$ cat src/rtl/wire_tri_sched.sv
`default_nettype none
// ============================================================================
// Module   : wire_tri_sched
// Brief    : Wireframe triangle scheduler: queues triangles, walks the three
//            edges through one line engine and tags plotted pixels with colour.
// Revision : 1.0 - initial release
// ============================================================================
module wire_tri_sched #(
  parameter int DEPTH   = 4,
  parameter int COLOR_W = 8
) (
  input  logic               clk,
  input  logic               n_rst,
  input  logic               tri_valid,
  output logic               tri_ready,
  input  logic [31:0]        tri_v0,
  input  logic [31:0]        tri_v1,
  input  logic [31:0]        tri_v2,
  input  logic [COLOR_W-1:0] tri_color,
  input  logic               abort,
  output logic               ln_start,
  output logic [31:0]        ln_p,
  output logic [31:0]        ln_q,
  input  logic [31:0]        ln_point,
  input  logic               ln_plot,
  input  logic               ln_done,
  output logic               pix_valid,
  output logic [31:0]        pix_point,
  output logic [COLOR_W-1:0] pix_color,
  output logic               busy,
  output logic               tri_done
);

  localparam int c_PTR_W = $clog2(DEPTH);
  localparam int c_CNT_W = c_PTR_W + 1;
  localparam logic [c_CNT_W-1:0] c_DEPTH_CNT = c_CNT_W'(DEPTH);

  typedef enum logic [2:0] {
    S_IDLE  = 3'd0,
    S_LOAD  = 3'd1,
    S_EDGE  = 3'd2,
    S_START = 3'd3,
    S_WAIT  = 3'd4,
    S_NEXT  = 3'd5,
    S_DRAIN = 3'd6
  } state_t;

  state_t r_state;
  state_t w_next;

  logic [31:0]        r_fifo_v0  [DEPTH];
  logic [31:0]        r_fifo_v1  [DEPTH];
  logic [31:0]        r_fifo_v2  [DEPTH];
  logic [COLOR_W-1:0] r_fifo_col [DEPTH];
  logic [c_PTR_W-1:0] r_wr_ptr;
  logic [c_PTR_W-1:0] r_rd_ptr;
  logic [c_CNT_W-1:0] r_count;

  logic [31:0]        r_cur_v0;
  logic [31:0]        r_cur_v1;
  logic [31:0]        r_cur_v2;
  logic [COLOR_W-1:0] r_cur_color;
  logic [1:0]         r_edge;
  logic [31:0]        r_ln_p;
  logic [31:0]        r_ln_q;

  logic        w_push;
  logic        w_pop;
  logic        w_ln_start;
  logic        w_tri_done;
  logic [31:0] w_p;
  logic [31:0] w_q;

  // Acceptance depends on occupancy alone, so a full FIFO refuses even while popping.
  assign tri_ready = (r_count < c_DEPTH_CNT);
  assign w_push    = tri_valid & tri_ready & ~abort;
  assign w_pop     = (r_state == S_LOAD) & ~abort;

  always_ff @(posedge clk) begin
    if (w_push) begin
      r_fifo_v0[r_wr_ptr]  <= tri_v0;
      r_fifo_v1[r_wr_ptr]  <= tri_v1;
      r_fifo_v2[r_wr_ptr]  <= tri_v2;
      r_fifo_col[r_wr_ptr] <= tri_color;
    end
  end

  always_ff @(posedge clk or negedge n_rst) begin
    if (!n_rst) begin
      r_wr_ptr <= '0;
      r_rd_ptr <= '0;
      r_count  <= '0;
    end else if (abort) begin
      r_wr_ptr <= '0;
      r_rd_ptr <= '0;
      r_count  <= '0;
    end else begin
      if (w_push) r_wr_ptr <= r_wr_ptr + c_PTR_W'(1);
      if (w_pop)  r_rd_ptr <= r_rd_ptr + c_PTR_W'(1);
      case ({w_push, w_pop})
        2'b10:   r_count <= r_count + c_CNT_W'(1);
        2'b01:   r_count <= r_count - c_CNT_W'(1);
        default: r_count <= r_count;
      endcase
    end
  end

  // Edge e runs from vertex e to vertex (e+1) mod 3.
  always_comb begin
    w_p = r_cur_v0;
    w_q = r_cur_v1;
    case (r_edge)
      2'd1: begin
        w_p = r_cur_v1;
        w_q = r_cur_v2;
      end
      2'd2: begin
        w_p = r_cur_v2;
        w_q = r_cur_v0;
      end
      default: begin
        w_p = r_cur_v0;
        w_q = r_cur_v1;
      end
    endcase
  end

  always_ff @(posedge clk or negedge n_rst) begin
    if (!n_rst) begin
      r_state     <= S_IDLE;
      r_cur_v0    <= '0;
      r_cur_v1    <= '0;
      r_cur_v2    <= '0;
      r_cur_color <= '0;
      r_edge      <= 2'd0;
      r_ln_p      <= '0;
      r_ln_q      <= '0;
    end else begin
      r_state <= w_next;
      if (w_pop) begin
        r_cur_v0    <= r_fifo_v0[r_rd_ptr];
        r_cur_v1    <= r_fifo_v1[r_rd_ptr];
        r_cur_v2    <= r_fifo_v2[r_rd_ptr];
        r_cur_color <= r_fifo_col[r_rd_ptr];
        r_edge      <= 2'd0;
      end else if ((r_state == S_NEXT) && (r_edge != 2'd2)) begin
        r_edge <= r_edge + 2'd1;
      end
      if ((r_state == S_EDGE) && !abort) begin
        r_ln_p <= w_p;
        r_ln_q <= w_q;
      end
    end
  end

  always_comb begin
    w_next     = r_state;
    w_ln_start = 1'b0;
    w_tri_done = 1'b0;
    case (r_state)
      S_IDLE:  if (r_count != '0) w_next = S_LOAD;
      S_LOAD:  w_next = S_EDGE;
      S_EDGE:  w_next = (w_p == w_q) ? S_NEXT : S_START;
      S_START: begin
        w_ln_start = 1'b1;
        w_next     = S_WAIT;
      end
      S_WAIT:  if (ln_done) w_next = S_NEXT;
      S_NEXT: begin
        if (r_edge == 2'd2) begin
          w_tri_done = 1'b1;
          w_next     = S_IDLE;
        end else begin
          w_next = S_EDGE;
        end
      end
      S_DRAIN: if (ln_done) w_next = S_IDLE;
      default: w_next = S_IDLE;
    endcase
    // A running engine cannot be stopped, so an active line is drained first.
    if (abort) begin
      w_ln_start = 1'b0;
      w_tri_done = 1'b0;
      if ((r_state == S_WAIT) && !ln_done) begin
        w_next = S_DRAIN;
      end else if (r_state == S_DRAIN) begin
        w_next = ln_done ? S_IDLE : S_DRAIN;
      end else begin
        w_next = S_IDLE;
      end
    end
  end

  assign ln_start  = w_ln_start;
  assign ln_p      = r_ln_p;
  assign ln_q      = r_ln_q;
  assign tri_done  = w_tri_done;
  assign pix_valid = ln_plot & (r_state == S_WAIT);
  assign pix_point = ln_point;
  assign pix_color = r_cur_color;
  assign busy      = (r_count != '0) | (r_state != S_IDLE);

endmodule
`default_nettype wire

$ cat config.mk
export PLATFORM = ihp-sg13g2
export DESIGN_NAME = wire_tri_sched
export DESIGN_NICKNAME = d
export VERILOG_FILES = /design/src/rtl/wire_tri_sched.sv
export SDC_FILE = /design/constraint.sdc
export NUM_CORES = 1
export LEC_CHECK = 0
export ABC_AREA = 1
export BUFFER_PORTS_ARGS = -buffer_cell sg13g2_buf_4
export CAP_MARGIN = 0
export CELL_PAD_IN_SITES_DETAIL_PLACEMENT = 1
export CELL_PAD_IN_SITES_GLOBAL_PLACEMENT = 1
export CORE_ASPECT_RATIO = 0.5
export CORE_MARGIN = 25
export CORE_UTILIZATION = 45
export CTS_BUF_LIST = sg13g2_buf_8
export DETAILED_ROUTE_END_ITERATION = 8
export GPL_TIMING_DRIVEN = 0
export MAX_ROUTING_LAYER = Metal4
export PLACE_DENSITY_LB_ADDON = 0.1
export SYNTH_ARGS = -nofsm -noshare
export SYNTH_HDL_FRONTEND = slang
export SYNTH_SLANG_ARGS = --single-unit
$ cat constraint.sdc
create_clock -name clk -period 4.02 [get_ports clk]
set_input_delay 0.402 -clock clk [delete_from_list [all_inputs] [get_ports clk]]
set_output_delay 0.402 -clock clk [all_outputs]
set_load 0.02 [all_outputs]
==> impl_metrics.yaml, run 1 <==
sta:
  fanout_violations: 1
  fin_ws_ns: 1.084
  timing.final.crit_share: 0.7305
  whs_ns: 0.2649
  max_freq_mhz: 340.6
  setup_viol: 0
  worst_slew_pin_slew_ns: 0.6080
  rsz0062_at_grt: "false"
  final_hold_viol_count: 0
  slew_violations: 0
  min_period_ns: 2.936
  tns_ns: 0
  slew_headroom: 0.7575
  finalClockSkew_ns: 0.01659
critical_path:
  cpPeakStageDelay_ns: 0.29
  cp.arrival_ns: 3.18
  path_buf_inv: 9
  crit_type: "flop to flop"
  critPathRequiredTime_ns: 4.27
  path_cells: "buf_16 > buf_16 > buf_1 > xnor2_1 > buf_8 > buf_1 > buf_16 > buf_1 > buf_16 > buf_1 > nand2_1 > nand2_1 > nand2_2 > nand2_1 > nand2_2 > nor2_2 > nand2_2 > nor2_2 > nand3_1 > a22oi_1"
  critPathLaunchType: "flop"
  cp_max_fo: 8
  crit_family: "buffers and inverters"
  endpoint_kind: "flop"
  slowest_stage: "buf_1"
power_and_ir_drop:
  p_seq_frac: 0.544
  leakage_nw: 3197
  clockPowerShare: 0.142
  p_int_mw: 16.36
  power.density_nw_per_um2: 380.5
  switching_share: 0.3120
  ir_drop_mv: 10.56
  power_mw: 23.78
  p_sw_mw: 7.419
  combPwrFrac: 0.313
routing:
  via_per_inst: 5.833
  drcViolationCount: 0
  ant_nets: 0
  drtPass1Iterations: 5
  drt_iter0_markers: 1392
  wl_per_cell_um: 37.45
  wl_metal4_um: 4508
  wl_metal3_um: 83230
  vias: 25180
  route.layer.metal2.wl_um: 73920
  routed_wirelength_um: 161700
placed_design:
  place_congestion: 0.6018
  dp.cells: 4219
  hpwl_um: 132700
  dp_worst_setup_slack_ns: 1.089
  port_buffers: 218
clock_tree:
  numCtsBuffers: 92
  cts_root_buffer: "buf_8"
  cts_setup_buffers: 0
  cts_tree: "done"
  ctsHoldBuffers: 0
  clkSlewWorstSetupHoldPaths_ns: 0.04
  worstSkewPairLatency_ns: 0.37
  clockBufferDepth: 3
  cts.sinks: 596
  cts_max_level: 4
  cts.repair.resized: 0
synthesis:
  yosysWarnings: 1
  yosysTopAreaCell: "dfrbpq_1"
  syn_inst: 3345
  avgSynthCellArea_um2: 15.63
  ys_types: 31
  synth.top_cell.area_share: 0.5585
  syn_area_um2: 52280
  synth.area.top_cells: "dfrbpq_1 56%, o21ai_1 14%, nand2_1 9.6%"
  synth-seq-cells: 596
  synthFlopType: "dfrbpq_1"
  ys_seq_area_frac: 0.5585
die:
  die_x_um: 532.0
  taps: 0
  io_pins: 251
  coreArea_um2: 114700
  num_rows: 63
  die_y_um: 291.0
  die_area_um2: 154800
  start_util: 0.4560
layout:
  diodes: 0
  synthToLayoutAreaGrowth_pct: 19.56
  finalNetCount: 4455
  final_cells: 4317
  drive_gt1_frac: 0.1304
grt:
  grt_overflow_total: 0
  antenna_found_initial: 0
  grt_pass1_wl_um: 227500
  grt_pass1_vias: 26900
  grt_max_degree: 17
  gr-usage-all-layers: 0.1823
worst_hold_path:
  min_path_type: "input port to flop"
flow_run:
  drv_cap: 0
run_status:
  status: "finished with violations"
  violations: "fanout limit"
==> through the flow <==
| step | util | instance area [um2] |
|---|---|---|
| finish | 0.5451 | 62500 |
| global route | 0.5451 | 62500 |
| CTS | 0.5451 | 62500 |
| detailed placement | 0.5251 | 60200 |
| global placement | 0.5098 | 58450 |
| floorplan | - | 55290 |
==> cell families after synthesis <==
kind of cell | Yosys count | share of synthesized area
xor gates and xnor gates | 20 | 0.005553
muxes | 46 | 0.01597
and+or+nand+nor | 1132 | 0.1689
AOI/OAI and AO/OA | 971 | 0.1687
other | 1 | 0.0001388
DFF | 596 | 0.5585
buffers and inverters | 579 | 0.08226
==> cell usage in the layout, fill, tap and decap left out, types with 40 or more instances in the layout <==
master | netlist | final
a21oi_1 | 172 | 172
buf_1 | 164 | 405
buf_2 | 71 | 71
buf_4 | 11 | 229
buf_8 | 8 | 105
dfrbpq_1 | 596 | 596
inv_1 | 309 | 309
mux2_1 | 46 | 46
nand2_1 | 693 | 693
nand2_2 | 40 | 40
nor2_1 | 253 | 253
nor2_2 | 97 | 97
o21ai_1 | 796 | 796
tiehi | 1 | 416
==> layout make-up <==
class,instances,area [um2]
Clock inverter,1,10.89
Buffer,262,2546
Sequential cell,596,29200
Fill cell,7832,52150
Inverter,317,1755
Tie cell,416,3019
Multi-Input combinational cell,2169,18770
Clock buffer,97,2288
Timing Repair Buffer,459,4913
==> metal layers <==
metal | share of wire | GRT usage | vias up
Metal1 | - | - | 12770
Metal2 | 0.46 | 0.2785 | 11870
Metal3 | 0.51 | 0.2493 | 533
Metal4 | 0.028 | 0.002894 | 0
Metal5 | 0 | - | -
==> synthesized netlist by cell type (5+ instances only) <==
cell and n:
inv_2 6, buf_2 71, nor2_2 97, nor2b_1 5, dfrbpq_1 596, buf_4 11
buf_8 8, inv_1 309, a21oi_1 172, nand2_1 693, o21ai_1 796, nor3_1 6
buf_16 8, buf_1 164, xnor2_1 18, mux2_1 46, nand2_2 40, nor2_1 253
nand3_1 27
==> registers in the layout, indices dropped and copies added, names as in the netlist <==
register    count
ln_p           32
ln_q           32
pix_color       8
r_count         3
r_cur_v0       32
r_cur_v1       32
r_cur_v2       32
r_edge          2
r_fifo_col     32
r_fifo_v0     128
r_fifo_v1     128
r_fifo_v2     128
r_rd_ptr        2
r_state         3
r_wr_ptr        2
==> worst paths after layout <==
path	from	end	slack (ns)	cells after the start
max	r_edge[0]	r_state[2]	1.08	20
min	tri_v0[5]	r_fifo_v0[0][5]	0.26	3
max reg2reg	r_edge[0]	r_state[2]	1.08	20
min reg2reg	r_fifo_v0[2][20]	r_fifo_v0[2][20]	0.29	2
max in group asynchronous	n_rst	r_cur_v2[20]	2.21	6
min in group asynchronous	n_rst	r_rd_ptr[1]	0.62	2
==> power groups by stage <==
| stage | combinational [mW] | clock [mW] | sequential (mW) |
|---|---|---|---|
| after floorplan | 4.18 | 0 | 12.8 |
| after global placement | 6.84 | 0 | 12.9 |
| after detailed placement | 7.35 | 0 | 13.0 |
| after CTS | 7.40 | 3.35 | 12.9 |
| after global routing | 8.17 | 3.58 | 13.1 |
| final | 7.45 | 3.38 | 12.9 |
==> worst register-to-register path, stage by stage (launching register included) <==
cell	delay, ns
dfrbpq_1	0.22
buf_16	0.10
buf_16	0.06
buf_1	0.23
xnor2_1	0.18
buf_8	0.12
buf_1	0.26
buf_16	0.16
buf_1	0.29
buf_16	0.16
buf_1	0.22
nand2_1	0.09
nand2_1	0.06
nand2_2	0.05
nand2_1	0.10
nand2_2	0.08
nor2_2	0.06
nand2_2	0.05
nor2_2	0.09
nand3_1	0.13
a22oi_1	0.09
Note: power is estimated with default switching activity, not from simulation.
==> inputs of run 2 (changes only) <==
==> constraint.sdc (replaced) <==
create_clock -name clk -period 3.1 [get_ports clk]
set_input_delay 0.31 -clock clk [delete_from_list [all_inputs] [get_ports clk]]
set_output_delay 0.31 -clock clk [all_outputs]
set_load 0.02 [all_outputs]
==> run 2 against run 1 <==
Effect of this change: the flow still finishes with violations (fanout limit); via count is essentially flat; cell count is the same; worst setup slack worse by 0.79 ns; global-route usage unchanged; critical path depth unchanged; largest power group unchanged; sequential cell count unchanged; maximum frequency grew 4.8%; combinational power up 30%.
==> impl_metrics.yaml, run 2 (same netlist as run 1, synthesis figures left out) <==
run_status:
  status: "finished with violations"
  violations: "fanout limit"
layout:
  fillers: 7831
  drive_gt1_frac: 0.1306
  synthToLayoutAreaGrowth_pct: 19.56
  final_common_cell: "o21ai_1"
  final_cell_mix: "796 x o21ai_1, 693 x nand2_1, 596 x dfrbpq_1"
  fin_area_um2: 62500
  largestRegisters: "r_fifo_v0 (128), r_fifo_v1 (128), r_fifo_v2 (128)"
  finalNetCount: 4455
  final_cells: 4317
  diodes: 0
  final_util: 0.5452
routing:
  route.layer.metal2.wl_um: 73940
  vias: 25180
  via_per_inst: 5.832
  drt_iter0_markers: 1389
  routed_wirelength_um: 161700
  ant_nets: 0
  drtPass1Iterations: 5
  wl_metal3_um: 83270
  drcViolationCount: 0
  wl_metal4_um: 4475
  wl_per_cell_um: 37.45
grt:
  grt_overflow_total: 0
  grt_pass1_wl_um: 227500
  grt_pass1_vias: 26900
  antenna_found_initial: 0
  gr-usage-all-layers: 0.1823
  grt_max_degree: 17
placed_design:
  dp_worst_setup_slack_ns: 0.1693
  placement.cell_area_um2: 60200
  port_buffers: 218
  dp.cells: 4219
  place_congestion: 0.6018
  hpwl_um: 132700
clock_tree:
  clkSlewWorstSetupHoldPaths_ns: 0.04
  cts_max_level: 4
  cts.sinks: 596
  worstSkewPairLatency_ns: 0.37
  cts_root_buffer: "buf_8"
  cts_tree: "done"
  clockBufferDepth: 3
  numCtsBuffers: 92
  ctsHoldBuffers: 0
worst_hold_path:
  min_to: "r_fifo_v0[0][5]"
  hp-start: "tri_v0[5]"
  hold_depth: 3
  min_path_type: "input port to flop"
sta:
  final_hold_viol_count: 0
  finalClockSkew_ns: 0.01672
  rsz0062_at_grt: "false"
  setup_viol: 0
  min_period_ns: 2.802
  slew_headroom: 0.7570
  worst_slew_pin_slew_ns: 0.6094
  slew_violations: 0
  max_freq_mhz: 356.9
  fanout_violations: 1
  tns_ns: 0
  timing.final.crit_share: 0.9039
  fin_ws_ns: 0.2979
critical_path:
  r2r_end: "r_state[2]"
  crit_type: "flop to flop"
  r2r_start: "r_edge[0]"
  crit_family: "buffers and inverters"
  ff2ff_setup_slack_ns: 0.30
  critPathRequiredTime_ns: 3.35
  cp.arrival_ns: 3.05
  r2r_cells: 20
  path_cells: "buf_16 > buf_16 > buf_1 > xnor2_1 > buf_8 > buf_1 > buf_16 > buf_2 > buf_16 > buf_1 > nand2_1 > nand2_1 > nand2_2 > nand2_1 > nand2_2 > nor2_2 > nand2_2 > nor2_2 > nand3_1 > a22oi_1"
  slowest_stage: "buf_1"
  cpMostUsedCell: "buf_16"
  cp_max_fo: 8
  cpPeakStageDelay_ns: 0.26
  path_buf_inv: 9
  critPathLaunchType: "flop"
  endpoint_kind: "flop"
die:
  die_y_um: 291.0
  coreArea_um2: 114700
  io_pins: 251
  die_area_um2: 154800
  die_x_um: 532.0
  taps: 0
  start_util: 0.4560
  num_rows: 63
power_and_ir_drop:
  leakage_nw: 3198
  p_seq_frac: 0.544
  combPwrFrac: 0.313
  ir_drop_mv: 13.69
  clockPowerShare: 0.142
  p_int_mw: 21.22
  power.density_nw_per_um2: 493.5
  switching_share: 0.3120
  p_sw_mw: 9.624
flow_run:
  drv_cap: 0
[run 2: area by class of cell]
type | instances | area, um2 | share of cell area
sequential | 596 | 29200 | 0.4671
multi-input combinational | 2169 | 18770 | 0.3003
timing repair buffer | 459 | 4915 | 0.07864
tie | 416 | 3019 | 0.04830
buffer | 262 | 2546 | 0.04073
clock buffer | 97 | 2288 | 0.03661
inverter | 317 | 1755 | 0.02807
clock inverter | 1 | 10.89 | 0.0001742
[run 2: what timing repair did]
item,CTS,global route
gates resized for setup,0,1
setup buffers,0,0
endpoints found under the setup margin,0,2
[run 2: worst max path at each step]
stage / startpoint / endpoint / slack, ns / depth (start not counted)
6_report: r_edge[0] / r_state[2] / 0.30 / 20
2_1_floorplan: r_edge[0] / r_state[1] / 1.67 / 17
3_5_place_dp: r_edge[0] / r_state[2] / 0.17 / 20
3_3_place_gp: n_rst / pix_color[0] / 1.12 / 1
4_1_cts: r_edge[0] / r_state[2] / 0.15 / 20
5_1_grt: r_edge[0] / r_state[2] / 0.11 / 20
[run 2: power groups by stage]
stage | logic [mW] | clock network (mW) | registers (mW)
6_report | 9.67 | 4.39 | 16.8
5_1_grt | 10.6 | 4.64 | 17.0
3_5_place_dp | 9.54 | 0 | 16.9
4_1_cts | 9.59 | 4.35 | 16.8
3_3_place_gp | 8.87 | 0 | 16.8
2_1_floorplan | 5.42 | 0 | 16.6
[run 2: through the flow]
stage          hold slack [ns]  total power, mW
4_1_cts                 0.1173            30.70
3_5_place_dp            0.2808            26.39
5_1_grt                 0.1214            32.25
2_1_floorplan           0.2679            22.05
6_report                0.1723            30.84
3_3_place_gp            0.2773            25.63
[run 2: tightest hold or removal path, delay by kind of cell]
family,cells,cell delay [ns]
AO/OA/AOI/OAI,1,0.07
buffers and inverters,2,0.13
[run 2: metal layers]
metal | vias up | GRT usage | part of all wire
Metal2 | 11850 | 0.2785 | 0.46
Metal1 | 12780 | - | -
Metal4 | 0 | 0.002894 | 0.028
Metal5 | - | - | 0
Metal3 | 546 | 0.2493 | 0.52
==> inputs of run 3 (changes only) <==
--- a/config.mk
+++ b/config.mk
@@ -6,6 +6,7 @@
 export NUM_CORES = 1
 export LEC_CHECK = 0
 export ABC_AREA = 1
+export ABC_CLOCK_PERIOD_IN_PS = 3300
 export BUFFER_PORTS_ARGS = -buffer_cell sg13g2_buf_4
 export CAP_MARGIN = 0
 export CELL_PAD_IN_SITES_DETAIL_PLACEMENT = 1
@@ -14,6 +15,7 @@
 export CORE_MARGIN = 25
 export CORE_UTILIZATION = 45
 export CTS_BUF_LIST = sg13g2_buf_8
+export CTS_CLUSTER_SIZE = 5
 export DETAILED_ROUTE_END_ITERATION = 8
 export GPL_TIMING_DRIVEN = 0
 export MAX_ROUTING_LAYER = Metal4
==> constraint.sdc (replaced) <==
create_clock -name clk -period 3.3 [get_ports clk]
set_input_delay 0.33 -clock clk [delete_from_list [all_inputs] [get_ports clk]]
set_output_delay 0.33 -clock clk [all_outputs]
set_load 0.02 [all_outputs]
==> run 3 against run 2 <==
Effect of this change: the flow still finishes with violations (fanout limit); cell count grew 1.9%; clock skew grew 0.0026 ns; sequential power shrank 6%; largest cell class unchanged; non-clock buffer count is the same; sequential share of layout area shrank 1.4 points; maximum frequency shrank 5.1%; worst hold slack lost 0.029 ns; critical path depth is the same; worst setup slack gained 0.048 ns; via count grew 1.4%.
==> impl_metrics.yaml, run 3 (same netlist as run 1, synthesis figures left out) <==
die:
  die_x_um: 532.0
  die_y_um: 291.0
  taps: 0
  num_rows: 63
  coreArea_um2: 114700
  die_area_um2: 154800
  io_pins: 251
  start_util: 0.4560
power_and_ir_drop:
  ir_drop_mv: 14.32
  leakage_nw: 3114
  switching_share: 0.3045
  combPwrFrac: 0.292
  power.density_nw_per_um2: 485.5
  power_mw: 31.27
  p_sw_mw: 9.521
  p_seq_frac: 0.505
  p_int_mw: 21.74
  clockPowerShare: 0.203
clock_tree:
  clkSlewWorstSetupHoldPaths_ns: 0.03
  clockBufferDepth: 4
  cts_setup_buffers: 0
  cts_max_level: 5
  cts.repair.resized: 0
  numCtsBuffers: 169
  cts_root_buffer: "buf_8"
  cts.sinks: 596
  worstSkewPairLatency_ns: 0.43
  ctsHoldBuffers: 0
  cts_tree: "done"
critical_path:
  ff2ff_setup_slack_ns: 0.35
  worstSetupStartpoint: "r_edge[0]"
  critPathLaunchType: "flop"
  endpoint_kind: "flop"
  critPathRequiredTime_ns: 3.59
  cp.arrival_ns: 3.25
  crit_type: "flop to flop"
  r2r_cells: 20
  r2r_start: "r_edge[0]"
  r2r_end: "r_state[2]"
  cp_max_fo: 8
run_status:
  status: "finished with violations"
  violations: "fanout limit"
routing:
  wl_metal4_um: 4677
  drcViolationCount: 0
  vias: 25540
  routed_wirelength_um: 164200
  ant_nets: 0
  highest_layer: "Metal4"
  drtPass1Iterations: 7
  route.layer.metal2.wl_um: 74920
  drt_iter0_markers: 1492
  via_per_inst: 5.807
  wl_metal3_um: 84620
  wl_per_cell_um: 37.34
layout:
  final_cells: 4398
  drive_gt1_frac: 0.1462
  largestRegisters: "r_fifo_v0 (128), r_fifo_v1 (128), r_fifo_v2 (128)"
  final_cell_mix: "796 x o21ai_1, 693 x nand2_1, 596 x dfrbpq_1"
  synthToLayoutAreaGrowth_pct: 23.20
  finalNetCount: 4532
  final_util: 0.5618
  final_common_cell: "o21ai_1"
  fillers: 7737
  diodes: 0
worst_hold_path:
  min_path_type: "input port to flop"
  hp-start: "tri_v0[5]"
  hold_depth: 3
  min_to: "r_fifo_v0[0][5]"
sta:
  setup_viol: 0
  slew_headroom: 0.7563
  final_hold_viol_count: 0
  timing.final.crit_share: 0.8952
  rsz0062_at_grt: "false"
  slew_violations: 0
  max_freq_mhz: 338.5
  min_period_ns: 2.954
  finalClockSkew_ns: 0.01932
  worst_slew_pin_slew_ns: 0.6111
  tns_ns: 0
  fanout_violations: 1
flow_run:
  drv_cap: 0
placed_design:
  place_congestion: 0.6018
  port_buffers: 218
  dp.cells: 4219
  hpwl_um: 132700
grt:
  grt_overflow_total: 0
  gr-usage-all-layers: 0.1854
  grt_pass1_wl_um: 231700
  antenna_found_initial: 0
  grt_pass1_vias: 27360
  grt_max_degree: 17
run 3: changes by cell type in the layout (fill, tap and decap cells not counted), sizes merged:
cell / delta
buf: +81
run 3: power by group through the flow:
stage               clock (mW)  combinational [mW]  sequential [mW]
floorplan                    0                5.09             15.6
global placement             0                8.34             15.7
detailed placement           0                8.96             15.8
CTS                       6.28                9.03             15.8
global route              6.64                9.97             16.0
finish                    6.33                9.13             15.8
run 3: layer usage:
| layer | vias to the layer above | track usage |
|---|---|---|
| Metal1 | 12940 | - |
| Metal2 | 12050 | 0.2831 |
| Metal3 | 553 | 0.2538 |
| Metal4 | 0 | 0.002599 |
| Metal5 | - | - |
run 3: through the flow:
stage                     hold WS (ns)  cell area, um2  setup slack, ns
after global placement          0.2773           58450            1.298
after global routing           0.08998           64410           0.1452
after floorplan                 0.2679           55290            1.868
after detailed placement        0.2808           60200           0.3693
after CTS                      0.09078           64410           0.3438
final                           0.1433           64410           0.3459
run 3: worst max path at each step:
stage	endpoint	slack, ns	cells after the start
4_1_cts	r_state[2]	0.34	20
6_report	r_state[2]	0.35	20
3_5_place_dp	r_state[2]	0.37	20
5_1_grt	r_state[2]	0.15	20
3_3_place_gp	pix_color[0]	1.30	1
2_1_floorplan	r_state[1]	1.87	17
run 3: cell type report:
cell class	count	area, um2	share of cell area
Buffer	262	2546	0.03952
Clock buffer	178	4199	0.06519
Clock inverter	1	5.443	0.00008451
Inverter	317	1755	0.02724
Multi-Input combinational cell	2169	18770	0.2915
Sequential cell	596	29200	0.4533
Tie cell	416	3019	0.04688
Timing Repair Buffer	459	4913	0.07629
run 3: worst max-delay path, stage by stage (launching register included):
cell and delay, ns:
dfrbpq_1 0.21, buf_16 0.10, buf_16 0.06, buf_1 0.24
xnor2_1 0.18, buf_8 0.12, buf_1 0.26, buf_16 0.15
buf_1 0.29, buf_16 0.16, buf_1 0.21, nand2_2 0.08
nand2_1 0.05, nand2_1 0.07, nand2_1 0.05, nand2_2 0.05
nor2_2 0.07, nand2_2 0.07, nor2_2 0.12, nand3_1 0.14
a22oi_1 0.09
